===== src/rtl/mult_iter_if.sv =====
// rtl/mult_iter_if.sv - EX-stage request/result bundle for mult_iter
// master = EX stage issuing operations, slave = the multiplier.
interface mult_iter_if #(
  parameter int WIDTH = 32
);
  logic             enable_i;
  logic [2:0]       operator_i;
  logic [1:0]       short_signed_i;
  logic [WIDTH-1:0] op_a_i;
  logic [WIDTH-1:0] op_b_i;
  logic             ex_ready_i;
  logic [WIDTH-1:0] result_o;
  logic             ready_o;
  logic             mulh_active_o;

  modport master (
    output enable_i, operator_i, short_signed_i, op_a_i, op_b_i, ex_ready_i,
    input  result_o, ready_o, mulh_active_o
  );

  modport slave (
    input  enable_i, operator_i, short_signed_i, op_a_i, op_b_i, ex_ready_i,
    output result_o, ready_o, mulh_active_o
  );
endinterface


===== src/rtl/mult_iter.sv =====
// rtl/mult_iter.sv - iterative integer multiplier: 0-cycle MUL low, chunked MULH/MULHSU/MULHU
// High part is built by accumulating op_a * op_b[chunk] over WIDTH/CHUNK cycles.
module mult_iter #(
  parameter int WIDTH = 32,
  parameter int CHUNK = 16
) (
  input logic        clk,
  input logic        rst_n,
  mult_iter_if.slave bus
);

  localparam logic [2:0] MUL_MAC32 = 3'b000;
  localparam logic [2:0] MUL_H     = 3'b110;

  localparam int N     = WIDTH / CHUNK;
  localparam int CW    = (N > 1) ? $clog2(N) : 1;
  localparam int PW    = WIDTH + CHUNK + 2;
  localparam int ACC_W = 2 * WIDTH + 2;

  typedef enum logic [1:0] {
    IDLE,
    ITER,
    FINISH
  } state_e;

  state_e state_q, state_d;

  logic [WIDTH-1:0]        a_q, b_q;
  logic [1:0]              sign_q;
  logic signed [ACC_W-1:0] acc_q;
  logic [CW-1:0]           count_q;

  logic                    accept;
  logic                    last_chunk;
  logic [CHUNK-1:0]        b_chunk;
  logic signed [WIDTH:0]   a_ext;
  logic signed [CHUNK:0]   b_ext;
  logic signed [PW-1:0]    partial;
  logic signed [ACC_W-1:0] contrib;
  logic [WIDTH-1:0]        mul_lo;

  assign mul_lo     = bus.op_a_i * bus.op_b_i;
  assign last_chunk = (count_q == CW'(N - 1));
  assign b_chunk    = CHUNK'(b_q >> (int'(count_q) * CHUNK));

  // Only the most significant chunk of op_b may carry a sign; lower chunks are magnitudes.
  assign a_ext   = {sign_q[0] & a_q[WIDTH-1], a_q};
  assign b_ext   = {sign_q[1] & last_chunk & b_chunk[CHUNK-1], b_chunk};
  assign partial = PW'(a_ext) * PW'(b_ext);
  assign contrib = ACC_W'(partial) <<< (int'(count_q) * CHUNK);

  always_ff @(posedge clk or negedge rst_n) begin
    if (!rst_n) begin
      state_q <= IDLE;
    end else begin
      state_q <= state_d;
    end
  end

  always_comb begin
    state_d      = state_q;
    accept       = 1'b0;
    bus.ready_o  = 1'b1;
    bus.result_o = '0;
    case (state_q)
      IDLE: begin
        if (bus.enable_i) begin
          if (bus.operator_i == MUL_MAC32) begin
            bus.result_o = mul_lo;
          end else if (bus.operator_i == MUL_H) begin
            accept      = 1'b1;
            bus.ready_o = 1'b0;
            state_d     = ITER;
          end
        end
      end
      ITER: begin
        bus.ready_o = 1'b0;
        if (last_chunk) begin
          state_d = FINISH;
        end
      end
      FINISH: begin
        bus.result_o = acc_q[2*WIDTH-1:WIDTH];
        if (bus.ex_ready_i) begin
          state_d = IDLE;
        end
      end
      default: state_d = IDLE;
    endcase
  end

  assign bus.mulh_active_o = (state_q != IDLE);

  always_ff @(posedge clk or negedge rst_n) begin
    if (!rst_n) begin
      a_q     <= '0;
      b_q     <= '0;
      sign_q  <= '0;
      acc_q   <= '0;
      count_q <= '0;
    end else if (accept) begin
      a_q     <= bus.op_a_i;
      b_q     <= bus.op_b_i;
      sign_q  <= bus.short_signed_i;
      acc_q   <= '0;
      count_q <= '0;
    end else if (state_q == ITER) begin
      acc_q   <= acc_q + contrib;
      count_q <= count_q + CW'(1);
    end
  end

endmodule


===== src/flat_wrapper.sv =====
// flat-port wrapper written by rule: the top's interface ports become plain ports
module mult_iter_flat 
#(
  parameter int WIDTH = 32,
  parameter int CHUNK = 16
)
  (clk, rst_n, bus_enable_i, bus_operator_i, bus_short_signed_i, bus_op_a_i, bus_op_b_i, bus_ex_ready_i, bus_result_o, bus_ready_o, bus_mulh_active_o);
  mult_iter_if #(.WIDTH(WIDTH)) bus_i ();
  input logic clk;
  input logic rst_n;
  input wire logic [$bits(bus_i.enable_i)-1:0] bus_enable_i;
  input wire logic [$bits(bus_i.operator_i)-1:0] bus_operator_i;
  input wire logic [$bits(bus_i.short_signed_i)-1:0] bus_short_signed_i;
  input wire logic [$bits(bus_i.op_a_i)-1:0] bus_op_a_i;
  input wire logic [$bits(bus_i.op_b_i)-1:0] bus_op_b_i;
  input wire logic [$bits(bus_i.ex_ready_i)-1:0] bus_ex_ready_i;
  output wire logic [$bits(bus_i.result_o)-1:0] bus_result_o;
  output wire logic [$bits(bus_i.ready_o)-1:0] bus_ready_o;
  output wire logic [$bits(bus_i.mulh_active_o)-1:0] bus_mulh_active_o;
  assign bus_i.enable_i = bus_enable_i;
  assign bus_i.operator_i = bus_operator_i;
  assign bus_i.short_signed_i = bus_short_signed_i;
  assign bus_i.op_a_i = bus_op_a_i;
  assign bus_i.op_b_i = bus_op_b_i;
  assign bus_i.ex_ready_i = bus_ex_ready_i;
  assign bus_result_o = bus_i.result_o;
  assign bus_ready_o = bus_i.ready_o;
  assign bus_mulh_active_o = bus_i.mulh_active_o;
  mult_iter #(.WIDTH(WIDTH), .CHUNK(CHUNK)) u_core (.clk(clk), .rst_n(rst_n), .bus(bus_i));
endmodule

===== config.mk =====
export PLATFORM = ihp-sg13g2
export DESIGN_NAME = mult_iter_flat
export DESIGN_NICKNAME = d
export VERILOG_FILES = /design/src/rtl/mult_iter_if.sv /design/src/rtl/mult_iter.sv /design/src/flat_wrapper.sv
export SDC_FILE = /design/constraint.sdc
export NUM_CORES = 2
export LEC_CHECK = 0
export ABC_AREA = 0
export ABC_CLOCK_PERIOD_IN_PS = 19600
export BUFFER_PORTS_ARGS = -buffer_cell sg13g2_buf_1
export CAP_MARGIN = 10
export CORE_UTILIZATION = 28
export CTS_CLUSTER_DIAMETER = 80
export DETAILED_ROUTE_END_ITERATION = 8
export PLACE_DENSITY_LB_ADDON = 0.25
export REMOVE_ABC_BUFFERS = 1
export SLEW_MARGIN = 25
export SYNTH_ARGS = -nofsm -noshare
export SYNTH_HDL_FRONTEND = slang
export SYNTH_SLANG_ARGS = --single-unit

===== constraint.sdc =====
create_clock -name clk -period 19.6 [get_ports clk]
set_clock_uncertainty 0.15 [all_clocks]
set_input_delay 3.92 -clock clk [delete_from_list [all_inputs] [get_ports clk]]
set_output_delay 3.92 -clock clk [all_outputs]
set_load 0.005 [all_outputs]

==> flow_summary.ini <==
[clock_tree]
clock_root_buffer = sg13g2_buf_16
clock_path_buffers = 3
h-tree-depth = 5
numCtsBuffers = 49
clock_network_latency_to_the_later_pin_of_the_worst_skew_pair_ns = 0.33
cts_setup_buffers = 0
cts_resized = 0
cts.reportedPaths.clkPinSlew_ns = 0.02
tritoncts = done
tritoncts_num_sinks = 133
cts_hold_buf = 0

[min_path]
worst_hold_path.endpoint = u_core.acc_q[20]
whs_path_depth = 2
holdCritStartpoint = u_core.acc_q[20]
hold_class = reg -> reg

[timing]
fin_worst_hold_slack_ns = 0.134
fmaxAchievable_mhz = 65.9
rsz0062_at_grt = no
relSlewSlack_pct = 66.3
timing.final.setup_violations = 0
final-hold-violation-count = 0
summed_negative_setup_slack_over_all_endpoints_ns = 0
post-route-period-util_pct = 77.4
final_max_tran_viols = 0
drv_fanout = 1
slew_of_the_pin_with_the_lowest_slew_margin_ns = 0.845
layout_min_cycle_time_ns = 15.17

[flow_run]
max-cap-violations = 0

[route]
detail_route.first_pass.iterations = 5
routed_wire_length_per_instance_um = 32.6
viasPerCell = 6.83
drc_violations_left = 0
route.vias.total = 68200
total_wirelength_of_the_detailed_routed_design_um = 325000
detailedRoute.firstIterationViolations = 5114
detail-route-antenna-nets = 0

[status]
outcome = finished with violations
violations = fanout limit

[placement]
port-buffer-count = 106
routabilityCongestion = 0.533
hpwlAfterDp_um = 278000
placed_cell_area_um2 = 104000

[worst_setup_path]
worstPathArrival_ns = 11.10
critical-path-top-delay-family = compound AO/OA/AOI/OAI gates
worst_path_required_ns = 15.53
worst-path-buf-inv = 5
ff2ff_path_depth = 53
timing.critical_path.mode_cell = sg13g2_o21ai_1
cp-start-kind = primary input
rrSetupSlack_ns = 8.88
critPathCaptureType = output port
crit_fanout = 8
critical_path.max_stage_delay_ns = 0.28
crit_path_top_delay_cell = sg13g2_o21ai_1
critical_path_depth = 51
timing.rr.end = u_core.acc_q[60]
r2r-start = u_core.count_q
classification_of_the_worst_setup_path = in -> out

[synth]
synth_cell_types = 43
ys_seq_elements = 133
yosys_warnings = 1
post_synth_inst_count = 10600
syn-mean-instance-area_um2 = 10.6
synth.yosys.seq_area_share_pct = 5.81
syn-cell-area_um2 = 112000
post_synth_top_flop = sg13g2_dfrbpq_1

[global_routing]
final_global_route_overflow_total = 0
grt_first_pass_wirelength_um = 471000
grt_max_degree = 17
gr-usage-all-layers_pct = 9.02
grt_antenna_before_repair = 4
first_global_vias = 63500

[floorplan]
chipHeight_um = 668
fp.dieW_um = 668
floorplan.initialDensity_pct = 28.1
die_area_um2 = 446000
io-pin-count = 107
fp-row-count = 167
core_ar_um2 = 399000
n_tap_cell = 0

[layout]
ff_latch_area_um2 = 6520
num-nets-final = 10000
most-common-layout-cells = sg13g2_nand2_1 (1,692), sg13g2_xnor2_1 (1,381), sg13g2_o21ai_1 (1,176), sg13g2_buf_1 (815), sg13g2_nor2_1 (644)
area_growth_syn_to_layout_pct = -5.36
filler_cell_count = 28400
combined_area_of_the_multi_input_logic_cells_um2 = 89700
drive_above_1_share_pct = 1.02
layout.cells.most_common = sg13g2_nand2_1
post-route-cell-area_um2 = 106000
## layer usage
metal / part of all wire, % / wire length [um] / GRT usage (%)
Metal2: 47 / 154000 / 20.9
Metal3: 45 / 147000 / 15.0
Metal4: 6.9 / 22400 / 0.641
Metal5: 0.47 / 1520 / 0.104
## cell usage after synthesis (220+ instances only)
master           number  area (um2)
sg13g2_nand2b_1     220        2000
sg13g2_o21ai_1     1176       10700
sg13g2_xor2_1       429        6230
sg13g2_a22oi_1      261        2830
sg13g2_inv_1        300        1630
sg13g2_a21oi_1      564        5120
sg13g2_or2_1        254        2300
sg13g2_nor2_1       644        4670
sg13g2_buf_2        300        2720
sg13g2_nand3_1      227        2060
sg13g2_and2_1       387        3510
sg13g2_nand2_1     1692       12300
sg13g2_xnor2_1     1381       20000
sg13g2_buf_1        931        6760
sg13g2_a21o_1       230        2920
sg13g2_a221oi_1     264        3830
## tightest hold or removal path: stages (launching register included)
cell and delay, ns:
sg13g2_dfrbpq_1 0.17, sg13g2_nand2_1 0.04, sg13g2_nand2_1 0.04
## through the flow
stage                     instances  util [%]  setup WS [ns]
after floorplan                9108         -           6.24
after global placement         9923      26.0           4.62
after detailed placement       9923      26.0           4.55
after CTS                      9977      26.6           4.50
after global routing           9978      26.6           3.70
final                          9978      26.6           4.43
## layout make-up
class | instances | area share (%)
inverters | 303 | 1.56
flip-flops and latches | 133 | 6.14
clock buffers | 49 | 2.10
multi-input cells | 8672 | 84.6
repair buffers | 815 | 5.58
clock inverters | 5 | 0.0257
diodes | 1 | 0.00513
## logic make-up after synthesis
logic type / count (synthesis) / synth area share [%]
multiplexers: 89 / 1.46
flip-flops: 133 / 5.81
buffers and inverters: 1774 / 14.1
AO/OA/AOI/OAI: 2522 / 23.0
XOR/XNOR: 1810 / 23.4
AND/OR/NAND/NOR: 4251 / 32.2
## worst max path at each step
stage	startpoint	slack, ns	end
floorplan	bus_op_b_i[4]	6.24	bus_result_o[31]
global placement	bus_op_a_i[0]	4.62	bus_result_o[31]
detailed placement	bus_op_a_i[0]	4.55	bus_result_o[31]
CTS	bus_op_a_i[0]	4.50	bus_result_o[31]
global route	bus_op_a_i[0]	3.70	bus_result_o[31]
finish	bus_op_a_i[0]	4.43	bus_result_o[31]
## flip-flops by register name (all words and copies together) (netlist names)
register and count:
u_core.a_q 32, u_core.state_q 2, u_core.acc_q 64, u_core.count_q 1, u_core.b_q 32, u_core.sign_q 2
Power is not shown: default switching activity piles up to over one toggle a cycle in this logic, so the estimate is an artifact.
